==> config.mk <==
export PLATFORM = ihp-sg13g2
export DESIGN_NAME = imm_extend_unit
export DESIGN_NICKNAME = d
export VERILOG_FILES = /design/src/rtl/imm_extend_unit.sv
export SDC_FILE = /design/constraint.sdc
export NUM_CORES = 1
export LEC_CHECK = 0
export BUFFER_PORTS_ARGS = -buffer_cell sg13g2_buf_1
export CAP_MARGIN = 20
export CORE_MARGIN = 20
export CORE_UTILIZATION = 52
export CTS_BUF_LIST = sg13g2_buf_2
export CTS_CLUSTER_SIZE = 8
export DETAILED_ROUTE_END_ITERATION = 7
export HOLD_SLACK_MARGIN = 0.1
export PLACE_DENSITY_LB_ADDON = 0.1
export SETUP_SLACK_MARGIN = 0.02
export SLEW_MARGIN = 20
export SYNTH_ARGS = -nofsm -noshare
export SYNTH_HDL_FRONTEND = slang
export SYNTH_SLANG_ARGS = --single-unit
==> constraint.sdc <==
create_clock -name Clk -period 1.1 [get_ports Clk]
set_input_delay 0.055 -clock Clk [delete_from_list [all_inputs] [get_ports Clk]]
set_output_delay 0.055 -clock Clk [all_outputs]
set_load 0.03 [all_outputs]
==> src/rtl/imm_extend_unit.sv <==
// ----------------------------------------------------------------------------
// imm_extend_unit
//
// Purpose:
//   Registered immediate-extension stage with a valid/ready handshake on both
//   sides. The raw immediate is extended combinationally according to Mode
//   and then captured, so Output always comes straight from a flop.
//
//   Mode 00 : sign-extend
//   Mode 01 : zero-extend
//   Mode 10 : upper-immediate (Input in the top bOLD bits, low bits zero)
//   Mode 11 : branch offset (sign-extend, then shift left by 2)
//
// Configuration:
//   IMMEXT_SKID_EN  When defined, a second (skid) entry is added and InReady
//                   becomes a registered signal that drops only when both
//                   entries are full. When undefined, one entry is held and
//                   InReady = !OutValid || OutReady.
//
// Ports:
//   Clk       in   clock, rising edge
//   Reset     in   asynchronous active-high reset
//   Input     in   [bOLD-1:0] raw immediate
//   Mode      in   [1:0] extension mode, sampled with Input
//   InValid   in   upstream offers Input/Mode
//   InReady   out  block accepts this cycle
//   Flush     in   discard every held entry and any same-cycle input
//   Output    out  [bNEW-1:0] extended value
//   OutValid  out  Output is valid
//   OutReady  in   downstream consumes this cycle
// ----------------------------------------------------------------------------
module imm_extend_unit #(
    parameter int bOLD = 16,
    parameter int bNEW = 32   // must be >= bOLD + 2
) (
    input  logic            Clk,
    input  logic            Reset,
    input  logic [bOLD-1:0] Input,
    input  logic [1:0]      Mode,
    input  logic            InValid,
    output logic            InReady,
    input  logic            Flush,
    output logic [bNEW-1:0] Output,
    output logic            OutValid,
    input  logic            OutReady
);

    typedef enum logic [1:0] {
        MODE_SEXT   = 2'b00,
        MODE_ZEXT   = 2'b01,
        MODE_UPPER  = 2'b10,
        MODE_BRANCH = 2'b11
    } mode_e;

    logic [bNEW-1:0] sext;
    logic [bNEW-1:0] ext;

    // NOTE: every variable written in an always_comb gets a value on every
    // path (defaults first), otherwise synthesis infers a latch.
    always_comb begin
        sext = {{(bNEW-bOLD){Input[bOLD-1]}}, Input};
        ext  = sext;
        case (mode_e'(Mode))
            MODE_SEXT:   ext = sext;
            MODE_ZEXT:   ext = {{(bNEW-bOLD){1'b0}}, Input};
            MODE_UPPER:  ext = {Input, {(bNEW-bOLD){1'b0}}};
            MODE_BRANCH: ext = {sext[bNEW-3:0], 2'b00};
            default:     ext = sext;
        endcase
    end

    logic [bNEW-1:0] out_q, out_d;
    logic            out_valid_q, out_valid_d;
    logic            accept;
    logic            pop;

    assign pop = out_valid_q && OutReady;

`ifdef IMMEXT_SKID_EN

    logic [bNEW-1:0] skid_q, skid_d;
    logic            skid_valid_q, skid_valid_d;
    logic            in_ready_q, in_ready_d;

    assign InReady = in_ready_q;
    assign accept  = InValid && in_ready_q;

    always_comb begin
        out_d        = out_q;
        out_valid_d  = out_valid_q;
        skid_d       = skid_q;
        skid_valid_d = skid_valid_q;
        if (Flush) begin
            out_d        = '0;
            out_valid_d  = 1'b0;
            skid_valid_d = 1'b0;
        end else if (!out_valid_q || pop) begin
            // Main entry is free this edge: the older skid entry moves up
            // first so acceptance order is preserved.
            if (skid_valid_q) begin
                out_d        = skid_q;
                out_valid_d  = 1'b1;
                skid_valid_d = accept;
                if (accept) begin
                    skid_d = ext;
                end
            end else if (accept) begin
                out_d       = ext;
                out_valid_d = 1'b1;
            end else begin
                out_valid_d = 1'b0;
            end
        end else if (accept) begin
            // Main entry is stalled; park the new value in the skid entry.
            skid_d       = ext;
            skid_valid_d = 1'b1;
        end
        // Registered ready: the skid entry is the last free slot.
        in_ready_d = !skid_valid_d;
    end

    // NOTE: state registers use non-blocking assignments so every flop
    // samples the pre-edge values, independent of statement order.
    // NOTE: the data registers are reset too, so Output reads 0 during reset
    // and no stale value survives it.
    always_ff @(posedge Clk or posedge Reset) begin
        if (Reset) begin
            out_q        <= '0;
            out_valid_q  <= 1'b0;
            skid_q       <= '0;
            skid_valid_q <= 1'b0;
            in_ready_q   <= 1'b1;
        end else begin
            out_q        <= out_d;
            out_valid_q  <= out_valid_d;
            skid_q       <= skid_d;
            skid_valid_q <= skid_valid_d;
            in_ready_q   <= in_ready_d;
        end
    end

`else

    assign InReady = !out_valid_q || OutReady;
    assign accept  = InValid && InReady;

    always_comb begin
        out_d       = out_q;
        out_valid_d = out_valid_q;
        if (Flush) begin
            out_d       = '0;
            out_valid_d = 1'b0;
        end else if (accept) begin
            // Covers both an empty slot and a same-cycle replace on pop.
            out_d       = ext;
            out_valid_d = 1'b1;
        end else if (pop) begin
            out_valid_d = 1'b0;
        end
    end

    // NOTE: state registers use non-blocking assignments so every flop
    // samples the pre-edge values, independent of statement order.
    // NOTE: the data register is reset too, so Output reads 0 during reset
    // and no stale value survives it.
    always_ff @(posedge Clk or posedge Reset) begin
        if (Reset) begin
            out_q       <= '0;
            out_valid_q <= 1'b0;
        end else begin
            out_q       <= out_d;
            out_valid_q <= out_valid_d;
        end
    end

`endif

    assign Output   = out_q;
    assign OutValid = out_valid_q;

endmodule

==> results of run 1 <==
[cell usage after synthesis (all sizes together)]
cell	instances	area, µm²
a21oi	3	32.66
a22oi	28	303.8
and2	1	9.072
and3	1	12.70
and4	1	14.52
buf	11	179.6
dfrbpq	33	1617
inv	6	32.66
nand2	34	286.7
nand2b	1	14.52
nand3	1	9.072
nor2	1	7.258
nor2b	1	12.70
o21ai	21	190.5
or2	1	9.072
[power groups by stage]
stage / combinational [mW] / sequential (mW) / clock, mW
floorplan: 0.110 / 1.80 / 0
global placement: 0.265 / 1.74 / 0
detailed placement: 0.269 / 1.74 / 0
CTS: 0.325 / 1.71 / 0.470
global route: 0.354 / 1.71 / 0.520
finish: 0.326 / 1.71 / 0.461
[final cells by class]
class | count | area, µm² | area share
multi-input combinational | 94 | 903.6 | 0.2454
clock inverter | 7 | 38.10 | 0.01035
timing repair buffer | 101 | 1009 | 0.2740
sequential | 33 | 1617 | 0.4391
clock buffer | 9 | 81.65 | 0.02218
inverter | 6 | 32.66 | 0.008871
[timing repair]
| item | 4_1_cts | 5_1_grt |
|---|---|---|
| hold buffers | 24 | 0 |
| hold endpoints to repair | 32 | 0 |
| endpoints found under the setup margin | 0 | 4 |
| gates resized for setup | 0 | 1 |
[per-layer routing]
layer / part of all wire / up-vias
Metal2: 0.54 / 647
Metal5: 0.00031 / -
Metal3: 0.42 / 45
Metal4: 0.036 / 2
Metal1: - / 737
[flip-flops by register name, summed over array words and instances (netlist names)]
name and count:
Output 32, OutValid 1
[per-stage QoR]
step | std cells | worst slack (ps) | power [mW]
final | 250 | 72.95 | 2.500
after global routing | 250 | 22.13 | 2.588
after CTS | 250 | 92.49 | 2.508
after detailed placement | 210 | 156.9 | 2.009
after global placement | 210 | 183.8 | 2.002
after floorplan | 144 | 80.38 | 1.908
[cells by family after synthesis]
logic type,after synthesis,synth area share
and+or+nand+nor,42,0.1375
AOI/OAI and AO/OA,52,0.1929
DFF,33,0.5919
buffers and inverters,17,0.07772
[critical path, stage by stage]
cell           delay, ps
dlygate4sd3_1        360
buf_1                100
nor2b_2               90
nand2_2              110
or2_1                210
buf_2                170
nand2_2               40
[final timing paths]
| kind | start | to | slack (ps) | cells past startpoint |
|---|---|---|---|---|
| max | Flush | Output[22]$_DFFE_PP0P_ | 70 | 7 |
| min | InValid | Output[31]$_DFFE_PP0P_ | 160 | 4 |
| max reg2reg | OutValid$_DFFE_PP0P_ | Output[7]$_DFFE_PP0P_ | 160 | 6 |
| min reg2reg | Output[4]$_DFFE_PP0P_ | Output[4]$_DFFE_PP0P_ | 290 | 2 |
| max in group asynchronous | Reset | Output[6]$_DFFE_PP0P_ | 630 | 3 |
| min in group asynchronous | Reset | Output[12]$_DFFE_PP0P_ | 190 | 2 |
==> flow_summary.ini, run 1 <==
[cts]
clkLatencyLatePin_ps = 240
cts.root.buffer_cell = buf_2
cts_tree = done
post-cts-setup-buffers = 0
clkSinkCount = 33
clock_path_buffers = 2
numCtsBuffers = 9
htree_levels = 3
clkTransAtPathRegs_ps = 60

[sta]
period_minus_slack_ps = 1027
fin_tns_setup_ps = 0
clock.fmax_mhz = 973.7
fanout_violations = 0
post-route-period-util = 0.9337
setup_viol = 0
worst_clock_skew_ps = 8.471
whs_ps = 164.2
hold_viol_final = 0
tightest_slew_ps = 218.6
max_slew_margin = 0.9128
slew_viol_final = 0
rsz0062_at_grt = false

[critical_path]
critPathArrivalTime_ps = 1150
worstSetupStartpointType = primary input
critical_path_required_ps = 1220
critPathMaxFanout = 8
cp-end-kind = flop
path_class = primary input to flop

[logic_synthesis]
synth_area_per_cell_um2 = 18.98
synth_warnings = 1
netlist_area_mm2 = 0.002732
mappedNetlistNets = 167
synthCells = 144
yosysUniqueCellTypes = 20
synth-seq-cells = 33
ys_seq_area_frac = 0.5919

[grt]
grt_antenna_before_repair = 0
track_usage = 0.07343
grt-busiest-layer = Metal2
grt_max_degree = 9
grt_pass1_vias = 1501
metal2_usage = 0.1992
grt_use_metal3 = 0.1068
grt_overflow_total = 0
gr-usage-metal4 = 0
grt_pass1_wl_um = 9892

[drt]
vias = 1431
wirelength_um = 6387
avgViaCountPerCell = 5.724
wl_metal4_um = 231
drtPass1Iterations = 4
dr_wl_metal3_um = 2673
drc_errors = 0
drt-initial-drc-count = 118
wire_per_inst_um = 25.55
ant_nets = 0
wl_metal2_um = 3480

[place]
dp_hpwl_um = 4792
placedInstanceArea_mm2 = 0.003168
gp_congestion = 0.4928
port_buffers = 56

[power_and_ir_drop]
p_int_mw = 2.009
clkPwrFrac = 0.185
switchingPower_uw = 491.6
vdd_ir_drop_max_v = 0.006380
p_leak_nw = 102.3
switching_share = 0.1966
power_frac_comb = 0.130
power_frac_seq = 0.685
powerDensity_mw_per_mm2 = 679.2

[floorplan]
chipWidth_um = 112.5
dieArea_mm2 = 0.01265
core_mm2 = 0.004899
nWellTaps = 0
start_util = 0.5578
fp.dieH_um = 112.5
ios = 57
rows = 18

[outcome]
outcome = finished clean

[finish]
area_delta_synth_final_pct = 34.73
drive_gt1_frac = 0.1240
final_area_mm2 = 0.003681
fin_util = 0.7515
n_antenna_cell = 0
final_common_cell = buf_1
nets = 268
final_cell_mix = 69 x buf_1, 33 x dfrbpq_1, 28 x a22oi_1
num-fill-cells = 227

[min_path]
min_path_type = primary input to flop

[run]
drv_cap = 0
Note: power is estimated with default switching activity, not from simulation.
==> run 2: changes to the inputs <==
MAX_ROUTING_LAYER = Metal4   (was unset)
==> run 2 against run 1 <==
Flip-flop and latch count stayed put. Register-to-register slack hardly changed. Sequential share of layout area stayed put. Total power is 0.11% lower. Critical path type unchanged. Clock-buffer cell count stayed put. Sequential power hardly changed. Largest power group unchanged. Final cell count stayed put. Non-clock buffer count stayed put. Highest routed layer is now Metal4. Largest cell class unchanged.
==> flow_summary.ini, run 2 (synthesized netlist as in run 1, its figures left out) <==
[outcome]
outcome = finished clean

[critical_path]
slowest_stage = dlygate4sd3_1
cp_top_family = buffers and inverters
worstSetupStartpointType = primary input
cp-end-kind = flop
reg2reg_setup_slack_ps = 160
path_class = primary input to flop
crit_chain = dlygate4sd3_1 > buf_1 > nor2b_2 > nand2_2 > or2_1 > buf_2 > nand2_2
path_buf_inv = 3
critPathArrivalTime_ps = 1150
critPathMaxFanout = 8
critical_path_required_ps = 1220
cpPeakStageDelay_ps = 360
cp_common_cell = nand2_2

[sta]
rsz0062_at_grt = false
hold_viol_final = 0
setup_viol = 0
post-route-period-util = 0.9394
clock.fmax_mhz = 967.7
fanout_violations = 0
worst_clock_skew_ps = 9.825
slew_viol_final = 0
period_minus_slack_ps = 1033
fin_tns_setup_ps = 0
tightest_slew_ps = 218.9
max_slew_margin = 0.9127

[power_and_ir_drop]
power_frac_comb = 0.130
design_power_total_mw = 2.498
p_int_mw = 2.009
switchingPower_uw = 488.6
switching_share = 0.1956
clkPwrFrac = 0.184
p_leak_nw = 102.3
powerDensity_mw_per_mm2 = 678.5
vdd_ir_drop_max_v = 0.006369
power_frac_seq = 0.686

[grt]
grt_max_degree = 9
grt_pass1_wl_um = 9914
grt_pass1_vias = 1519
grt_antenna_before_repair = 0
track_usage = 0.1026
grt_overflow_total = 0

[floorplan]
dieArea_mm2 = 0.01265
nWellTaps = 0
chipWidth_um = 112.5
ios = 57
rows = 18
start_util = 0.5578
fp.dieH_um = 112.5
core_mm2 = 0.004899

[finish]
num-fill-cells = 227
drive_gt1_frac = 0.1240
nets = 268
fin_util = 0.7515
n_antenna_cell = 0
area_delta_synth_final_pct = 34.73
final_cell_mix = 69 x buf_1, 33 x dfrbpq_1, 28 x a22oi_1
seq_area_mm2 = 0.001617
largest_reg_flops = 32
final_common_cell = buf_1
multiInputGateArea_um2 = 903.6

[cts]
htree_levels = 3
clock_path_buffers = 2
cts.root.buffer_cell = buf_2
clkSinkCount = 33
cts_tree = done
numCtsBuffers = 9
post-cts-setup-buffers = 0
clkTransAtPathRegs_ps = 60
clkLatencyLatePin_ps = 230

[drt]
wl_metal2_um = 3360
wirelength_um = 6351
dr_wl_metal3_um = 2662
drt-initial-drc-count = 117
vias = 1459
wl_metal4_um = 328
drc_errors = 0
wire_per_inst_um = 25.40
drtPass1Iterations = 4
avgViaCountPerCell = 5.836
ant_nets = 0

[run]
drv_cap = 0

[place]
gp_congestion = 0.6073
dp_hpwl_um = 4792
port_buffers = 56

[min_path]
min_path_type = primary input to flop
==> run 2: area by class of cell <==
class,instances,share of cell area
multi-input cells,94,0.2454
clock inverters,7,0.01035
repair buffers,101,0.2740
inverters,6,0.008871
clock buffers,9,0.02218
flip-flops and latches,33,0.4391
==> run 2: final timing paths <==
path,end,depth (start not counted),from
max in group asynchronous,Output[6]$_DFFE_PP0P_,3,Reset
worst min register to register,Output[4]$_DFFE_PP0P_,2,Output[4]$_DFFE_PP0P_
worst max register to register,Output[7]$_DFFE_PP0P_,6,OutValid$_DFFE_PP0P_
min in group asynchronous,Output[12]$_DFFE_PP0P_,2,Reset
worst min-delay path,Output[31]$_DFFE_PP0P_,4,InValid
worst max-delay path,Output[22]$_DFFE_PP0P_,7,Flush
==> run 2: power by group through the flow <==
stage	clock [mW]	sequential [mW]	combinational, mW
after floorplan	0	1.80	0.110
after global placement	0	1.74	0.265
after detailed placement	0	1.74	0.269
after CTS	0.470	1.71	0.325
after global routing	0.520	1.71	0.354
final	0.458	1.71	0.326
==> run 2: tightest hold or removal path, stage by stage <==
cell and delay, ps:
buf_1 80, nor2b_2 100, nand2_2 70, o21ai_1 70
==> run 2: repair_timing <==
item                                    CTS  global route
endpoints found under the hold margin    32             0
resized for setup                         0             1
hold buffers                             24             0
endpoints found under the setup margin    0             4
==> run 2: layer usage <==
layer | vias up | part of all wire | global-route usage
Metal5 | - | 0 | -
Metal4 | 0 | 0.052 | 0
Metal3 | 63 | 0.42 | 0.1068
Metal2 | 658 | 0.53 | 0.1996
Metal1 | 738 | - | -
==> run 2: through the flow <==
| step | cells | cell area [µm²] | hold WS, ps | setup slack, ps |
|---|---|---|---|---|
| after floorplan | 144 | 2732 | 107.7 | 80.38 |
| after global placement | 210 | 3168 | 227.3 | 183.8 |
| after detailed placement | 210 | 3168 | 238.2 | 156.9 |
| after CTS | 250 | 3680 | 153.7 | 92.49 |
| after global routing | 250 | 3681 | 166.5 | 22.13 |
| final | 250 | 3681 | 173.2 | 66.67 |
==> run 3: changes to the inputs <==
CORE_UTILIZATION = 55   (was 52)
PLACE_DENSITY = 0.86   (was unset)
PLACE_DENSITY_LB_ADDON = unset   (was 0.1)
clock period = 1.3 ns   (was 1.1 ns; I/O delays follow)
==> run 3 against run 2 <==
Global-route usage rose by 1.2 points. Worst setup slack improved by 72 ps. Via count rose by 6.5%.
==> flow_summary.ini, run 3 (synthesized netlist as in run 1, its figures left out) <==
[outcome]
outcome = finished clean

[finish]
n_antenna_cell = 0
largest_reg_flops = 32
drive_gt1_frac = 0.1116
nets = 260
area_delta_synth_final_pct = 29.95
final_cell_mix = 69 x buf_1, 33 x dfrbpq_1, 28 x a22oi_1
final_common_cell = buf_1

[grt]
grt_pass1_vias = 1549
grt_pass1_wl_um = 10640
grt_overflow_total = 0
grt_antenna_before_repair = 0
grt_max_degree = 9
track_usage = 0.1146

[cts]
cts.root.buffer_cell = buf_2
clkSinkCount = 33
post-cts-setup-buffers = 0
clkTransAtPathRegs_ps = 60
cts_tree = done
numCtsBuffers = 9
htree_levels = 3
clock_path_buffers = 2
clkLatencyLatePin_ps = 240

[critical_path]
cpPeakStageDelay_ps = 370
critPathMaxFanout = 8
cp-end-kind = flop
cp_common_cell = buf_1
critical_path_required_ps = 1430
path_class = primary input to flop
worstSetupStartpointType = primary input
critPathArrivalTime_ps = 1290
reg2reg_from = OutValid$_DFFE_PP0P_
slowest_stage = dlygate4sd3_1
crit_chain = dlygate4sd3_1 > buf_1 > nor2b_2 > and4_1 > buf_1 > a22oi_1 > nand2_2
reg2reg_setup_slack_ps = 160
r2r_cells = 6
reg2reg_to = Output[7]$_DFFE_PP0P_

[drt]
wirelength_um = 6893
drtPass1Iterations = 4
ant_nets = 0
drt-initial-drc-count = 150
avgViaCountPerCell = 6.421
vias = 1554
drc_errors = 0
wire_per_inst_um = 28.48

[floorplan]
chipWidth_um = 110.5
start_util = 0.6068
rows = 17
fp.dieH_um = 110.5
dieArea_mm2 = 0.01221
core_mm2 = 0.004503
nWellTaps = 0
ios = 57

[sta]
post-route-period-util = 0.8931
slew_viol_final = 0
period_minus_slack_ps = 1161
rsz0062_at_grt = false
fin_tns_setup_ps = 0
clock.fmax_mhz = 861.3
max_slew_margin = 0.9078
fanout_violations = 0
setup_viol = 0
hold_viol_final = 0
worst_clock_skew_ps = 6.925
tightest_slew_ps = 231.1

[power_and_ir_drop]
powerDensity_mw_per_mm2 = 595.1
vdd_ir_drop_max_v = 0.004521
design_power_total_mw = 2.113
p_leak_nw = 88.63

[min_path]
min_path_cells = 3
hold_path_end = Output[31]$_DFFE_PP0P_
min_path_type = primary input to flop
worstHoldStart = Mode[1]

[place]
dp_hpwl_um = 4878
port_buffers = 56
gp_congestion = 0.6451

[run]
drv_cap = 0
run 3: worst max path at each step:
stage / startpoint / to / slack, ps
finish: Flush / Output[17]$_DFFE_PP0P_ / 140
global route: OutValid$_DFFE_PP0P_ / Output[7]$_DFFE_PP0P_ / 120
CTS: Flush / Output[17]$_DFFE_PP0P_ / 150
detailed placement: Mode[1] / Output[21]$_DFFE_PP0P_ / 220
global placement: InValid / Output[22]$_DFFE_PP0P_ / 290
floorplan: OutValid$_DFFE_PP0P_ / Output[17]$_DFFE_PP0P_ / 280
run 3: final cells by class:
type	instances	area (µm²)
clock buffer	9	81.65
multi-input combinational	94	903.6
fill	167	952.6
inverter	6	32.66
timing repair buffer	93	878.2
clock inverter	7	38.10
sequential	33	1617
run 3: what timing repair did:
item | CTS | global route
hold buffers | 20 | 0
resized for setup | 0 | 0
endpoints found under the hold margin | 27 | 0
run 3: power breakdown:
group          internal [mW]  switching [mW]  total [mW]
registers               1.43          0.0173        1.45
clock network          0.152           0.245       0.397
logic                  0.100           0.166       0.266
total                   1.69           0.428        2.11
run 3: stage by stage:
stage	utilization	setup WS [ps]	area, µm²	hold WS (ps)	cells
after floorplan	-	280.4	2732	117.7	144
after global placement	0.6894	293.5	3104	232.6	206
after detailed placement	0.6894	220.9	3104	258.3	206
after CTS	0.7885	154.3	3551	117.3	242
after global routing	0.7885	116.3	3551	122.2	242
final	0.7885	139.0	3551	138.1	242
run 3: per-layer routing:
layer / wire length [µm] / share of wire / up-vias / GRT usage
Metal5: 0 / 0 / - / -
Metal4: 763 / 0.11 / 0 / 0.01296
Metal3: 2640 / 0.38 / 98 / 0.1050
Metal2: 3490 / 0.51 / 730 / 0.2290
Metal1: - / - / 726 / -
run 3: worst max-delay path: cells and delay by family:
kind	cells	cell delay [ps]
compound gates	1	120
buf+inv	3	680
simple gates	3	420
